--- src/rtl/io_pio_pkg.sv ---
// Shared definitions for the key-capture peripheral: register map and counter sizing helper.
package io_pio_pkg;

    localparam logic [7:0] REG_DATA = 8'h00;
    localparam logic [7:0] REG_EDGE = 8'h04;
    localparam logic [7:0] REG_MASK = 8'h08;

    // Bits needed to hold 0 .. value-1.
    function automatic int unsigned clog2(input int unsigned value);
        int unsigned result;
        result = 0;
        while ((64'd1 << result) < 64'(value)) begin
            result++;
        end
        return result;
    endfunction

endpackage

--- src/rtl/io_key_capture_if.sv ---
// Hub-side register bus for the key-capture peripheral.
interface io_key_capture_if;

    logic [7:0]  addr;
    logic [31:0] datain;
    logic        we;
    logic [31:0] dataout;
    logic        irq;

    modport master (
        output addr,
        output datain,
        output we,
        input  dataout,
        input  irq
    );

    modport slave (
        input  addr,
        input  datain,
        input  we,
        output dataout,
        output irq
    );

endinterface

--- src/rtl/io_debounce.sv ---
// One key: 2-flop synchroniser, polarity normalisation and a stability counter.
module io_debounce
    import io_pio_pkg::*;
#(
    parameter int unsigned DEBOUNCE_CYCLES = 500000,
    parameter bit          ACTIVE_LOW      = 1'b1
) (
    input  logic clk,
    input  logic reset,
    input  logic pin,
    output logic stable,
    output logic rise_pulse
);

    localparam int unsigned     CntW     = clog2(DEBOUNCE_CYCLES);
    localparam logic [CntW-1:0] CntMax   = CntW'(DEBOUNCE_CYCLES - 1);
    localparam logic            Released = ACTIVE_LOW;

    logic            sync1_q, sync2_q;
    logic            pressed;
    logic            stable_q, stable_d;
    logic [CntW-1:0] cnt_q, cnt_d;
    logic            accept;

    // Reset loads the released level so no press is seen coming out of reset.
    always_ff @(posedge clk) begin
        if (reset) begin
            sync1_q <= Released;
            sync2_q <= Released;
        end else begin
            sync1_q <= pin;
            sync2_q <= sync1_q;
        end
    end

    assign pressed = ACTIVE_LOW ? ~sync2_q : sync2_q;

    always_comb begin
        stable_d = stable_q;
        cnt_d    = '0;
        accept   = 1'b0;
        if (pressed != stable_q) begin
            if (cnt_q == CntMax) begin
                accept   = 1'b1;
                stable_d = pressed;
            end else begin
                cnt_d = cnt_q + CntW'(1);
            end
        end
    end

    always_ff @(posedge clk) begin
        if (reset) begin
            stable_q <= 1'b0;
            cnt_q    <= '0;
        end else begin
            stable_q <= stable_d;
            cnt_q    <= cnt_d;
        end
    end

    assign stable     = stable_q;
    // Asserted in the cycle the press is accepted, so it lands with the stable update.
    assign rise_pulse = accept & pressed;

endmodule

--- src/rtl/io_key_capture.sv ---
// Memory-mapped debounced key input with sticky press capture and maskable level interrupt.
module io_key_capture
    import io_pio_pkg::*;
#(
    parameter int unsigned WIDTH           = 4,
    parameter int unsigned DEBOUNCE_CYCLES = 500000,
    parameter bit          ACTIVE_LOW      = 1'b1
) (
    input  logic             clk,
    input  logic             reset,
    io_key_capture_if.slave  bus,
    input  logic [WIDTH-1:0] pio
);

    logic [WIDTH-1:0] level;
    logic [WIDTH-1:0] rise;
    logic [WIDTH-1:0] cap_q, cap_d;
    logic [WIDTH-1:0] mask_q, mask_d;
    logic             irq_q, irq_d;
    logic             wr_edge, wr_mask;
    logic             unused_datain;

    for (genvar i = 0; i < WIDTH; i++) begin : g_key
        io_debounce #(
            .DEBOUNCE_CYCLES(DEBOUNCE_CYCLES),
            .ACTIVE_LOW     (ACTIVE_LOW)
        ) u_debounce (
            .clk       (clk),
            .reset     (reset),
            .pin       (pio[i]),
            .stable    (level[i]),
            .rise_pulse(rise[i])
        );
    end

    assign wr_edge       = bus.we && (bus.addr == REG_EDGE);
    assign wr_mask       = bus.we && (bus.addr == REG_MASK);
    assign unused_datain = ^bus.datain;

    always_comb begin
        cap_d = cap_q;
        if (wr_edge) begin
            cap_d = cap_q & ~bus.datain[WIDTH-1:0];
        end
        // A press in the same cycle as a clear keeps the bit set.
        cap_d = cap_d | rise;

        mask_d = mask_q;
        if (wr_mask) begin
            mask_d = bus.datain[WIDTH-1:0];
        end

        irq_d = |(cap_q & mask_q);
    end

    always_ff @(posedge clk) begin
        if (reset) begin
            cap_q  <= '0;
            mask_q <= '0;
            irq_q  <= 1'b0;
        end else begin
            cap_q  <= cap_d;
            mask_q <= mask_d;
            irq_q  <= irq_d;
        end
    end

    always_comb begin
        bus.dataout = '0;
        case (bus.addr)
            REG_DATA: bus.dataout = 32'(level);
            REG_EDGE: bus.dataout = 32'(cap_q);
            REG_MASK: bus.dataout = 32'(mask_q);
            default:  bus.dataout = '0;
        endcase
    end

    assign bus.irq = irq_q;

endmodule

--- src/flat_wrapper.sv ---
// flat-port wrapper written by rule: the top's interface ports become plain ports
module io_key_capture_flat import io_pio_pkg::*;
#(
    parameter int unsigned WIDTH           = 4,
    parameter int unsigned DEBOUNCE_CYCLES = 500000,
    parameter bit          ACTIVE_LOW      = 1'b1
)
  (clk, reset, pio, bus_addr, bus_datain, bus_we, bus_dataout, bus_irq);
  io_key_capture_if bus_i ();
  input  logic clk;
  input  logic reset;
  input  logic [WIDTH-1:0] pio;
  input wire logic [$bits(bus_i.addr)-1:0] bus_addr;
  input wire logic [$bits(bus_i.datain)-1:0] bus_datain;
  input wire logic [$bits(bus_i.we)-1:0] bus_we;
  output wire logic [$bits(bus_i.dataout)-1:0] bus_dataout;
  output wire logic [$bits(bus_i.irq)-1:0] bus_irq;
  assign bus_i.addr = bus_addr;
  assign bus_i.datain = bus_datain;
  assign bus_i.we = bus_we;
  assign bus_dataout = bus_i.dataout;
  assign bus_irq = bus_i.irq;
  io_key_capture #(.WIDTH(WIDTH), .DEBOUNCE_CYCLES(DEBOUNCE_CYCLES), .ACTIVE_LOW(ACTIVE_LOW)) u_core (.clk(clk), .reset(reset), .bus(bus_i), .pio(pio));
endmodule
--- config.mk ---
export PLATFORM = asap7
export DESIGN_NAME = io_key_capture_flat
export DESIGN_NICKNAME = d
export VERILOG_FILES = /design/src/rtl/io_pio_pkg.sv /design/src/rtl/io_key_capture_if.sv /design/src/rtl/io_debounce.sv /design/src/rtl/io_key_capture.sv /design/src/flat_wrapper.sv
export SDC_FILE = /design/constraint.sdc
export NUM_CORES = 1
export LEC_CHECK = 0
export ABC_AREA = 1
export BUFFER_PORTS_ARGS = -buffer_cell BUFx2_ASAP7_75t_R
export CAP_MARGIN = 10
export CORE_UTILIZATION = 60
export CORNER = WC
export CTS_BUF_LIST = BUFx8_ASAP7_75t_R
export CTS_CLUSTER_DIAMETER = 50
export DETAILED_ROUTE_END_ITERATION = 7
export PLACE_DENSITY = 0.85
export SYNTH_ARGS = -nofsm -noshare
export SYNTH_HDL_FRONTEND = slang
export SYNTH_HIERARCHICAL = 1
export SYNTH_MINIMUM_KEEP_SIZE = 0
export SYNTH_SLANG_ARGS = --single-unit
--- constraint.sdc ---
# times in ps, capacitances in fF
create_clock -name clk -period 599 [get_ports clk]
set_input_delay 29.95 -clock clk [delete_from_list [all_inputs] [get_ports clk]]
set_output_delay 29.95 -clock clk [all_outputs]
set_load 0.5 [all_outputs]
# ---- Word-level counts from Yosys, hierarchy flattened
# Index checks and enable logic that the tools add are counted.
dict set report word_totals {
  ff_bits 97
  inputBits 47
}
dict set report classes {
  n_addsub 4
  n_eq_ne 10
  mux 10
  n_bitwise 16
  n_reduce_logical 12
}
# operator count
set op_table {}
lappend op_table {{19-bit by 1-bit adder with 19-bit output (second input constant)} 4}
lappend op_table {{19-bit equality test (second input constant)} 4}
lappend op_table {{4-bit one-hot mux with 3 select lines} 1}
lappend op_table {{3-bit OR reduction} 4}
lappend op_table {{4-bit AND} 2}
lappend op_table {{8-bit by 3-bit equality test with 1-bit output (second input constant)} 1}
lappend op_table {{8-bit by 4-bit equality test with 1-bit output (second input constant)} 1}
lappend op_table {{8-bit logical NOT} 1}
lappend op_table {{1-bit two-way mux} 8}
lappend op_table {{1-bit inverter} 8}
lappend op_table {{2-bit AND reduction} 4}
lappend op_table {{1-bit AND} 4}
lappend op_table {{4-bit two-way mux} 1}
lappend op_table {{1-bit != test} 4}
lappend op_table {{4-bit inverter} 1}
lappend op_table {{4-bit bitwise OR} 1}
lappend op_table {{4-bit OR reduction} 1}
lappend op_table {{1-bit logical AND} 2}

# ---- Depth between registers and ports, before layout
# Gate-level depths: netlist of the first run.
dict set report logic_depth {
  word_depth 5
  ltp_mapped 9
  depth_no_buf 9
}

# ---- By module
# Netlist of the first run, hierarchy kept.
# module instances cells_each area_per_inst_um2
set by_module_without_submodules {}
lappend by_module_without_submodules {io_debounce 4 153 19.523}
lappend by_module_without_submodules {io_key_capture 1 114 11.956}

# ---- Worst setup path after synthesis of the first run
# Ideal clock, no wire load.
dict set report synth_path {
  path_kind {register -> register}
  from {register u_core.g_key[0].u_debounce.cnt_q[0]}
  to {register u_core.g_key[0].u_debounce.cnt_q[9]}
  setup_ps 29.2
  arrival_ps 331.4
  path_slack_ps 238.4
  path_stages_with_launch 7
  path_buffers 0
  synth_period_minus_slack_ps 360.6
  path_cell_list {DFFHQNx1 -> NOR2x2 -> NAND2x2 -> NOR2x2 -> NAND2x1 -> XNOR2x2 -> NOR2x1}
}
dict set report synth_between {
  elab_chain_cells 2
}
# element line_no
set synth_rtl {}
lappend synth_rtl {{start: declaration} io_debounce.sv:22} ;# logic [CntW-1:0] cnt_q, cnt_d;
lappend synth_rtl {{start signal: assignment} io_debounce.sv:58} ;# cnt_q <= cnt_d;
lappend synth_rtl {{parallel branches: the longest is 2 deep, another holds 19-bit by 1-bit adder with 19-bit output} --}
# Parallel ways; which one is timed is not known.
# A chain may end at the register's enable or synchronous reset.

# ---- Worst setup path after layout of the first run
dict set report layout_path {
  from {register u_core.g_key[1].u_debounce.cnt_q[14]}
  to {register u_core.g_key[1].u_debounce.cnt_q[7]}
}
dict set report layout_between {
  elab_chain_cells 2
}
# element line_no
set layout_rtl {}
lappend layout_rtl {{start: declaration} io_debounce.sv:22}
lappend layout_rtl {{start signal: assignment} io_debounce.sv:58}
lappend layout_rtl {{19-bit equality test} io_debounce.sv:43} ;# if (cnt_q == CntMax) begin
lappend layout_rtl {{3-bit OR reduction (no line)} --}
# Every way passes these cells.

==> impl_metrics.env, run 1 <==
export IMPL_path_cells="INVx2 -> NOR3x1 -> NAND2x2 -> INVx2 -> NAND2x2 -> OAI21x1 -> BUFx2 -> NOR2x1"
export IMPL_drt_total_wl_mm=1.185
export IMPL_fillers=746
export IMPL_setup_tns_ps=0
export IMPL_cts_tree="done"
export IMPL_rr_worst_depth=8
export IMPL_crit_start="u_core/g_key[1].u_debounce/cnt_q[14]$_SDFF_PP0_"
export IMPL_ys_types=26
export IMPL_cp_num_cells=8
export IMPL_rsz0062_at_grt="no"
export IMPL_peakVddDrop_v=0.001141
export IMPL_fin_nets=807
export IMPL_worst_path_max_fanout=12
export IMPL_final_util_pct=63.64
export IMPL_htree_levels=3
export IMPL_cts_sinks=97
export IMPL_num_rows=45
export IMPL_cts_root_buf="BUFx8"
export IMPL_ys_flop_type="DFFHQNx1"
export IMPL_clk_pin_slew_ps=27
export IMPL_die_x_um=14.25
export IMPL_fin_crit_sh_pct=76.08
export IMPL_async_reset_ff_share_pct=0
export IMPL_worst_slew_pin_slew_ps=209.0
export IMPL_ys_warn_count=37
export IMPL_r2r_start="u_core/g_key[1].u_debounce/cnt_q[14]$_SDFF_PP0_"
export IMPL_skew_ps=5.541
export IMPL_max_stage_delay_ps=109
export IMPL_wl_per_cell_um=1.386
export IMPL_netlist_instances=726
export IMPL_grt_max_degree=19
export IMPL_antenna_left=0
export IMPL_synth_cell_area_sq_um=90.05
export IMPL_final_common_cell="NOR2x1"
export IMPL_num_vias=4970
export IMPL_total_leakage_power_nw=1037
export IMPL_track_usage_pct=7.602
export IMPL_pwr_share_seq_pct=58.4
export IMPL_power_share_clock_pct=37.7
export IMPL_ff2ff_setup_slack_ps=143
export IMPL_seqCellArea_sq_um=28.29
export IMPL_rr_endpoint="u_core/g_key[1].u_debounce/cnt_q[7]$_SDFF_PP0_"
export IMPL_drive_gt1_share_pct=23.92
export IMPL_start_util_pct=60.73
export IMPL_worst_slack_ps=143.3
export IMPL_port_buffers=23
export IMPL_netSwitchingPower_uw=60.45
export IMPL_swShare_pct=23.18
export IMPL_required_ps=672
export IMPL_critPathLaunchType="flip-flop"
export IMPL_ys_seq_elements=97
export IMPL_wl_m3_um=627
export IMPL_power_uw=260.8
export IMPL_max_freq_mhz=2194
export IMPL_seq_area_frac_synth_pct=31.41
export IMPL_cts_made_buffers=9
export IMPL_worstHoldPathType="input port to flip-flop"
export IMPL_multi_input_area_sq_um=51.80
export IMPL_cp_num_buf_inv=3
export IMPL_critPathTopFamily="buffers and inverters"
export IMPL_period_needed_ps=455.7
export IMPL_route_detailed_drc=0
export IMPL_cts_max_path_buffers=2
export IMPL_arrival_ps=529
export IMPL_die_area_sq_um=203.1
export IMPL_die_y_um=14.25
export IMPL_top_layer_used="M5"
export IMPL_core_sq_um=148.3
export IMPL_maxCapViolCount=0
export IMPL_drtIter0Drc=103
export IMPL_insertion_delay_ps=80
export IMPL_avgSynthCellArea_sq_um=0.1240
export IMPL_maxSlewHeadroom_pct=34.68
export IMPL_crit_type="flip-flop to flip-flop"
export IMPL_drv_slew=0
export IMPL_dp_hpwl_um=967.1
export IMPL_crit_slowest_cell="DFFHQNx1"
export IMPL_finalHoldViolations=0
export IMPL_wl_m4_um=45
export IMPL_pre_cts_slack_ps=143.0
export IMPL_grt_pass1_vias=5157
export IMPL_wl_m2_um=473
export IMPL_status="finished clean"
export IMPL_setup_viol=0
export IMPL_syn2layout_area_growth_pct=4.793
export IMPL_grt_pass1_wl_mm=2.109
export IMPL_diodes=0
export IMPL_firstDrtPassIters=3
export IMPL_powerDensity_nw_per_um2=2764
export IMPL_grt_overflow_total=0
export IMPL_internal_power_uw=199.3
export IMPL_layout_common_cells="141 x NOR2x1, 110 x INVx1, 97 x DFFHQNx1"
export IMPL_p_comb_share_pct=3.9
export IMPL_place_gp_congestion=0.5363
export IMPL_io_pin_count=80
export IMPL_via_per_inst=5.813
export IMPL_cp_end_kind="flip-flop"
export IMPL_crit_path_end="u_core/g_key[1].u_debounce/cnt_q[7]$_SDFF_PP0_"
==> synthesized netlist by cell type (2+ instances only) <==
cell	n	area, sq um
OR2x2	4	0.3499
DFFHQNx1	97	28.29
AO21x1	8	0.6998
XOR2x1	4	0.6998
INVx2	14	0.8165
OAI21x1	40	4.666
BUFx6f	8	1.166
NAND2x2	25	3.645
NAND2x1	74	6.474
NAND3x1	33	5.293
AO22x1	2	0.2624
XOR2x2	32	5.132
NOR3x1	4	0.6415
AND3x1	8	0.6998
NOR2x1	141	12.33
AOI21x1	32	3.732
BUFx2	29	2.114
XNOR2x2	8	1.283
BUFx12f	4	1.050
NOR2x2	26	3.791
AND2x2	20	1.750
INVx1	109	4.768
==> state kept, by name (all words and copies together), names as in the netlist <==
register	cells
u_core/bus.irq	1
u_core/cap_q	4
u_core/g_key.u_debounce/cnt_q	76
u_core/g_key.u_debounce/stable	4
u_core/g_key.u_debounce/sync1_q	4
u_core/g_key.u_debounce/sync2_q	4
u_core/mask_q	4
==> logic make-up (layout without fill, tap and decap cells) <==
kind of cell           count (synthesis)  after routing  synth area share [%]
AND/OR/NAND/NOR                      337            337                 39.12
flip-flops                            97             97                 31.41
buffers and inverters                164            176                 11.01
XOR/XNOR                              44             44                 7.902
AO/OA/AOI/OAI                         83             83                 10.51
other                                  1             28               0.04858
==> power by group through the flow <==
| stage | logic, mW | clock network (mW) | registers, mW |
|---|---|---|---|
| floorplan | 0.00996 | 0 | 0.158 |
| global route | 0.0108 | 0.105 | 0.152 |
| CTS | 0.0101 | 0.100 | 0.152 |
| detailed placement | 0.00944 | 0 | 0.158 |
| finish | 0.0102 | 0.0984 | 0.152 |
| global placement | 0.00928 | 0 | 0.158 |
==> area by class of cell <==
cell class / count / share of cell area [%]
repair buffers: 37 / 2.858
multi-input cells: 464 / 54.90
well taps: 90 / 2.781
tie cells: 28 / 1.298
clock buffers: 9 / 1.669
clock inverters: 7 / 0.6026
inverters: 123 / 5.918
flip-flops and latches: 97 / 29.98
==> tightest hold or removal path: stages <==
cell	delay, ps
BUFx2	23
BUFx2	26
OR2x2	32
==> worst min-delay path by stage <==
stage,start,endpoint,cells past startpoint
after CTS,pio[0],u_core/g_key[0].u_debounce/sync1_q$_SDFF_PP1_,3
final,pio[0],u_core/g_key[0].u_debounce/sync1_q$_SDFF_PP1_,3
after global routing,pio[2],u_core/g_key[2].u_debounce/sync1_q$_SDFF_PP1_,3
after global placement,u_core/g_key[1].u_debounce/sync1_q$_SDFF_PP1_,u_core/g_key[1].u_debounce/sync2_q$_SDFF_PP1_,1
after floorplan,reset,u_core/g_key[0].u_debounce/stable$_SDFFE_PP0P_,1
after detailed placement,u_core/g_key[0].u_debounce/sync1_q$_SDFF_PP1_,u_core/g_key[0].u_debounce/sync2_q$_SDFF_PP1_,1
==> through the flow <==
stage	instance area (sq um)	hold WS, ps	instances
after floorplan	91.23	21.27	753
after global placement	91.64	67.67	831
after detailed placement	91.64	68.63	831
after CTS	94.36	8.525	855
after global routing	94.36	7.280	855
final	94.36	11.09	855
==> metal layers <==
layer | global-route usage, % | vias up
M1 | - | 2181
M2 | 15.87 | 2625
M3 | 16.61 | 118
M4 | 1.530 | 46
M5 | 2.650 | 0
M6 | 0 | 0
M7 | 0 | -
==> timing repair <==
item,in CTS,in global routing
hold buffers,8,0
hold endpoints to repair,8,0
resized for setup,0,0
setup buffers,0,0
(Power assumes the default switching activity.)
==> run 2: changes to the inputs <==
--- a/config.mk
+++ b/config.mk
@@ -5,15 +5,15 @@
 export SDC_FILE = /design/constraint.sdc
 export NUM_CORES = 1
 export LEC_CHECK = 0
-export ABC_AREA = 1
+export ABC_AREA = 0
 export BUFFER_PORTS_ARGS = -buffer_cell BUFx2_ASAP7_75t_R
 export CAP_MARGIN = 10
-export CORE_UTILIZATION = 60
+export CORE_UTILIZATION = 53
 export CORNER = WC
 export CTS_BUF_LIST = BUFx8_ASAP7_75t_R
 export CTS_CLUSTER_DIAMETER = 50
 export DETAILED_ROUTE_END_ITERATION = 7
-export PLACE_DENSITY = 0.85
+export PLACE_DENSITY = 0.81
 export SYNTH_ARGS = -nofsm -noshare
 export SYNTH_HDL_FRONTEND = slang
 export SYNTH_HIERARCHICAL = 1
==> constraint.sdc (replaced) <==
# times in ps, capacitances in fF
create_clock -name clk -period 370 [get_ports clk]
set_input_delay 18.5 -clock clk [delete_from_list [all_inputs] [get_ports clk]]
set_output_delay 18.5 -clock clk [all_outputs]
set_load 0.5 [all_outputs]
==> run 2 against run 1 <==
Effect of this change:
- the run now ends with setup timing unresolved
- worst hold slack got worse by 5.3 ps
- via count up 0.34%
- die area is 10% lower
- global-route usage increased by 0.77 points
- register-to-register slack worse by 160 ps
- count of clock-buffer cells in the layout rose by 1
- wire length is 3.7% higher
- worst setup slack lost 160 ps
- critical path type unchanged
- highest routed layer unchanged
==> impl_metrics.env, run 2 <==
export IMPL_crit_type="flip-flop to flip-flop"
export IMPL_cts_max_path_buffers=2
export IMPL_track_usage_pct=8.373
export IMPL_grt_pass1_vias=4812
export IMPL_seq_area_frac_synth_pct=40.41
export IMPL_core_sq_um=129.8
export IMPL_total_leakage_power_nw=1070
export IMPL_num_rows=42
export IMPL_final_common_cell="BUFx2"
export IMPL_die_area_sq_um=182.0
export IMPL_cts_made_buffers=9
export IMPL_cts_sinks=97
export IMPL_ys_types=29
export IMPL_drv_slew=0
export IMPL_synth_cell_area_sq_um=70.00
export IMPL_drt_total_wl_mm=1.229
export IMPL_place_gp_congestion=0.5312
export IMPL_setup_viol=15
export IMPL_netlist_instances=528
export IMPL_status="complete, but fails checks"
export IMPL_die_x_um=13.49
export IMPL_powerDensity_nw_per_um2=4965
export IMPL_power_uw=409.6
export IMPL_grt_max_degree=20
export IMPL_regMostFlops="u_core/g_key.u_debounce/cnt_q"
export IMPL_period_needed_ps=385.3
export IMPL_firstDrtPassIters=4
export IMPL_synth_common_cells="97 x DFFHQNx1, 56 x INVx1, 40 x AND4x1"
export IMPL_layout_common_cells="119 x BUFx2, 97 x DFFHQNx1, 52 x INVx1"
export IMPL_fin_crit_sh_pct=104.1
export IMPL_io_pin_count=80
export IMPL_num_vias=4987
export IMPL_grt_pass1_wl_mm=2.022
export IMPL_max_stage_delay_ps=102
export IMPL_worst_slew_pin_slew_ps=107.2
export IMPL_path_cells="OR5x1 -> BUFx6f -> OR3x1 -> XOR2x2 -> AND3x1"
export IMPL_rsz0062_at_grt="yes"
export IMPL_crit_slowest_cell="OR5x1"
export IMPL_largest_register_ffs=76
export IMPL_route_detailed_drc=0
export IMPL_ys_seq_elements=97
export IMPL_port_buffers=23
export IMPL_dp_hpwl_um=883.7
export IMPL_syn2layout_area_growth_pct=17.85
export IMPL_finalInstanceArea_sq_um=82.49
export IMPL_max_freq_mhz=2596
export IMPL_avgSynthCellArea_sq_um=0.1326
export IMPL_yosysTopAreaCell="DFFHQNx1"
export IMPL_synth_top_area_share_pct=40.41
export IMPL_peakVddDrop_v=0.002072
export IMPL_drive_gt1_share_pct=36.56
export IMPL_yosysMostFrequentCell="DFFHQNx1"
export IMPL_critPathTopFamily="simple AND/OR/NAND/NOR gates"
export IMPL_htree_levels=3
export IMPL_worst_slack_ps=-15.26
export IMPL_cts_tree="done"
export IMPL_cp_num_buf_inv=1
export IMPL_synthTopCellsByArea="DFFHQNx1 40%, AND4x1 5.8%, NAND2x1 4.7%"
export IMPL_ys_warn_count=37
export IMPL_fin_nets=698
export IMPL_ys_flop_type="DFFHQNx1"
export IMPL_async_reset_ff_share_pct=0
export IMPL_grt_overflow_total=0
export IMPL_critPathLaunchType="flip-flop"
export IMPL_postPlaceCellArea_sq_um=77.78
export IMPL_start_util_pct=53.92
export IMPL_cts_root_buf="BUFx8"
export IMPL_violations="setup timing"
export IMPL_skew_ps=4.397
export IMPL_arrival_ps=446
export IMPL_insertion_delay_ps=77
export IMPL_wl_per_cell_um=1.672
export IMPL_die_y_um=13.49
export IMPL_clk_pin_slew_ps=25
export IMPL_diodes=0
export IMPL_maxSlewHeadroom_pct=66.49
export IMPL_finalHoldViolations=0
export IMPL_worstHoldPathType="input port to flip-flop"
export IMPL_final_util_pct=63.54
export IMPL_antenna_left=0
export IMPL_required_ps=431
export IMPL_via_per_inst=6.785
export IMPL_maxCapViolCount=0
export IMPL_worst_path_max_fanout=5
export IMPL_drtIter0Drc=132
export IMPL_cp_end_kind="flip-flop"
run 2: changes by cell type after synthesis, sizes merged, moves of 20 or more:
cell,previous run,this run
NAND2,99,38
OR2,4,28
INV,123,56
XOR2,36,16
AND3,8,32
AND4,1,52
OR3,0,37
NOR2,167,8
AOI21,32,8
NAND3,33,4
AND2,21,0
run 2: cells by family after synthesis:
family | Yosys count | synth area share (%)
simple gates | 238 | 33.01
flops | 97 | 40.41
other cells | 1 | 0.06249
buf+inv | 109 | 10.62
compound gates | 63 | 11.23
xor+xnor | 20 | 4.666
run 2: per-stage QoR:
step,cells,TNS [ps],setup slack [ps],hold WS [ps]
global route,735,-322.1,-24.15,2.287
global placement,696,-431.8,-17.05,59.93
CTS,722,-114.5,-13.34,0.1933
floorplan,555,-744.0,-72.97,11.50
detailed placement,696,-715.0,-24.27,59.92
finish,735,-110.2,-15.26,5.815
run 2: path summary, 6_finish.rpt:
kind	start	endpoint	slack, ps	cells past startpoint
worst min register to register	u_core/g_key[2].u_debounce/sync1_q$_SDFF_PP1_	u_core/g_key[2].u_debounce/sync2_q$_SDFF_PP1_	65	1
worst max register to register	u_core/g_key[0].u_debounce/cnt_q[1]$_SDFF_PP0_	u_core/g_key[0].u_debounce/cnt_q[7]$_SDFF_PP0_	-15	5
worst min-delay path	pio[2]	u_core/g_key[2].u_debounce/sync1_q$_SDFF_PP1_	6	3
worst max-delay path	u_core/g_key[0].u_debounce/cnt_q[1]$_SDFF_PP0_	u_core/g_key[0].u_debounce/cnt_q[7]$_SDFF_PP0_	-15	5
run 2: final cells by class:
type | instances | area [sq um]
inverters | 56 | 2.624
flip-flops and latches | 97 | 28.29
clock buffers | 10 | 1.750
well taps | 84 | 2.449
fillers | 649 | 47.33
clock inverters | 1 | 0.08748
tie cells | 28 | 1.225
repair buffers | 138 | 10.75
multi-input cells | 321 | 35.33
run 2: report_power, final:
| group | internal, mW | switching [mW] |
|---|---|---|
| registers | 0.246 | 0.000733 |
| clock network | 0.0729 | 0.0750 |
| logic | 0.00605 | 0.00832 |
| total | 0.324 | 0.0840 |
run 2: timing repair:
item	CTS	global route
gates cloned	0	1
setup endpoints to repair	60	56
hold buffers	10	2
resized for setup	13	14
endpoints found under the hold margin	10	2
pin swaps	20	28
setup buffers	5	10
run 2: worst register-to-register path, stage delays in order (launching register included):
cell,delay [ps]
DFFHQNx1,83
OR5x1,103
BUFx6f,45
OR3x1,52
XOR2x2,52
AND3x1,35
run 2: routing by layer:
metal  wire length, um  global-route usage (%)
M2                 485                   18.07
M7                   0                       0
M4                  74                   1.987
M6                   0                       0
M3                 626                   17.58
M5                  43                   3.139
==> run 3: changes to the inputs <==
--- a/config.mk
+++ b/config.mk
@@ -8,14 +8,15 @@
 export ABC_AREA = 0
 export BUFFER_PORTS_ARGS = -buffer_cell BUFx2_ASAP7_75t_R
 export CAP_MARGIN = 10
-export CORE_UTILIZATION = 53
+export CORE_UTILIZATION = 59
 export CORNER = WC
 export CTS_BUF_LIST = BUFx8_ASAP7_75t_R
 export CTS_CLUSTER_DIAMETER = 50
 export DETAILED_ROUTE_END_ITERATION = 7
-export PLACE_DENSITY = 0.81
+export PLACE_DENSITY = 0.85
 export SYNTH_ARGS = -nofsm -noshare
 export SYNTH_HDL_FRONTEND = slang
 export SYNTH_HIERARCHICAL = 1
 export SYNTH_MINIMUM_KEEP_SIZE = 0
 export SYNTH_SLANG_ARGS = --single-unit
+export TNS_END_PERCENT = 30
==> constraint.sdc (replaced) <==
# times in ps, capacitances in fF
create_clock -name clk -period 425 [get_ports clk]
set_input_delay 21.25 -clock clk [delete_from_list [all_inputs] [get_ports clk]]
set_output_delay 21.25 -clock clk [all_outputs]
set_load 0.5 [all_outputs]
==> run 3 against run 2 <==
Effect of this change:
- the run now ends clean
- design area is 7.4% lower
- critical path depth is 1 higher
- wire length is 11% lower
- total power is 11% lower
- sequential power is 13% lower
- register-to-register slack better by 29 ps
- die area is 8.7% lower
- clock power is 6% lower
- first-iteration DRC count is 23% lower
- sequential share of layout area is 2.7 points higher
- worst setup slack better by 29 ps
- clock skew is 0.38 ps higher
- critical path type unchanged
- largest cell class unchanged
==> impl_metrics.env, run 3 (same netlist as run 2, synthesis figures left out) <==
export IMPL_status="finished clean"
export IMPL_grt_max_degree=20
export IMPL_num_rows=40
export IMPL_maxSlewHeadroom_pct=37.66
export IMPL_dp_hpwl_um=785
export IMPL_cp_end_kind="flip-flop"
export IMPL_powerDensity_nw_per_um2=4789
export IMPL_worst_slew_pin_slew_ps=199.5
export IMPL_peakVddDrop_v=0.002753
export IMPL_layout_common_cells="97 x DFFHQNx1, 56 x BUFx2, 54 x INVx1"
export IMPL_cts_root_buf="BUFx8"
export IMPL_drt_total_wl_mm=1.092
export IMPL_postPlaceCellArea_sq_um=73.40
export IMPL_die_x_um=12.89
export IMPL_fin_crit_sh_pct=96.83
export IMPL_pre_cts_slack_ps=14.36
export IMPL_port_buffers=23
export IMPL_crit_type="flip-flop to flip-flop"
export IMPL_via_per_inst=6.974
export IMPL_final_common_cell="DFFHQNx1"
export IMPL_track_usage_pct=8.389
export IMPL_num_vias=4610
export IMPL_rsz0062_at_grt="no"
export IMPL_cts_tree="done"
export IMPL_largest_register_ffs=76
export IMPL_syn2layout_area_growth_pct=9.122
export IMPL_power_uw=365.8
export IMPL_grt_pass1_vias=4450
export IMPL_core_sq_um=117.2
export IMPL_route_detailed_drc=0
export IMPL_setup_tns_ps=0
export IMPL_seqCellArea_sq_um=28.29
export IMPL_finalInstanceArea_sq_um=76.38
export IMPL_cts_sinks=97
export IMPL_htree_levels=3
export IMPL_critPathLaunchType="flip-flop"
export IMPL_regMostFlops="u_core/g_key.u_debounce/cnt_q"
export IMPL_arrival_ps=468
export IMPL_worst_slack_ps=13.48
export IMPL_diodes=0
export IMPL_required_ps=482
export IMPL_period_needed_ps=411.5
export IMPL_drtIter0Drc=102
export IMPL_io_pin_count=80
export IMPL_grt_pass1_wl_mm=1.866
export IMPL_place_gp_congestion=0.5473
export IMPL_setup_viol=0
export IMPL_fin_nets=623
export IMPL_wl_per_cell_um=1.652
export IMPL_drive_gt1_share_pct=27.37
export IMPL_maxCapViolCount=0
export IMPL_fillers=594
export IMPL_skew_ps=4.775
export IMPL_finalHoldViolations=0
export IMPL_multi_input_area_sq_um=34.99
export IMPL_clk_pin_slew_ps=27
export IMPL_grt_overflow_total=0
export IMPL_total_leakage_power_nw=928.5
export IMPL_hold_worst_slack_ps=2.834
export IMPL_antenna_left=0
export IMPL_drv_slew=0
export IMPL_insertion_delay_ps=78
export IMPL_cts_made_buffers=9
export IMPL_max_freq_mhz=2430
export IMPL_start_util_pct=59.71
export IMPL_die_area_sq_um=166.2
export IMPL_worstHoldPathType="input port to flip-flop"
export IMPL_firstDrtPassIters=3
export IMPL_worst_path_max_fanout=18
export IMPL_die_y_um=12.89
export IMPL_cts_max_path_buffers=2
run 3: worst paths after layout:
check / startpoint / slack, ps / to / cells after the start
max: u_core/g_key[1].u_debounce/cnt_q[4]$_SDFF_PP0_ / 13 / u_core/g_key[1].u_debounce/cnt_q[11]$_SDFF_PP0_ / 6
min: pio[3] / 3 / u_core/g_key[3].u_debounce/sync1_q$_SDFF_PP1_ / 3
max reg2reg: u_core/g_key[1].u_debounce/cnt_q[4]$_SDFF_PP0_ / 13 / u_core/g_key[1].u_debounce/cnt_q[11]$_SDFF_PP0_ / 6
min reg2reg: u_core/g_key[2].u_debounce/sync1_q$_SDFF_PP1_ / 65 / u_core/g_key[2].u_debounce/sync2_q$_SDFF_PP1_ / 1
run 3: timing repair:
action                                  4_1_cts  5_1_grt
hold endpoints to repair                     10        2
setup buffers                                 0        0
endpoints found under the setup margin        0        3
gates resized for setup                       0        1
hold buffers                                  9        2
run 3: through the flow:
stage,util [%],std cells
2_1_floorplan,-,555
3_3_place_gp,62.61,634
3_5_place_dp,62.61,634
4_1_cts,65.02,659
5_1_grt,65.16,661
6_report,65.16,661
run 3: where the power goes:
part / switching (mW) / total [mW] / internal, mW
Clock: 0.0720 / 0.139 / 0.0668
Sequential: 0.000656 / 0.214 / 0.214
Combinational: 0.00698 / 0.0125 / 0.00484
run 3: critical path, stage by stage (launching register included):
cell      delay [ps]
DFFHQNx1          85
OR5x1             70
BUFx3             51
INVx4             14
NAND3x2           27
BUFx2             73
AND4x2            69
run 3: cell type report:
class / count / area share [%]
clock buffers: 10 / 2.291
clock inverters: 6 / 0.5535
well taps: 80 / 3.054
repair buffers: 63 / 6.223
inverters: 56 / 3.436
multi-input cells: 321 / 45.81
flip-flops and latches: 97 / 37.03
tie cells: 28 / 1.603
run 3: per-layer routing:
layer / vias to the layer above / global-route usage, % / routed length, um
M1: 1882 / - / -
M2: 2483 / 18.46 / 429
M3: 191 / 17.00 / 552
M4: 54 / 2.165 / 64
M5: 0 / 3.379 / 46
M6: 0 / 0 / 0
M7: - / 0 / 0
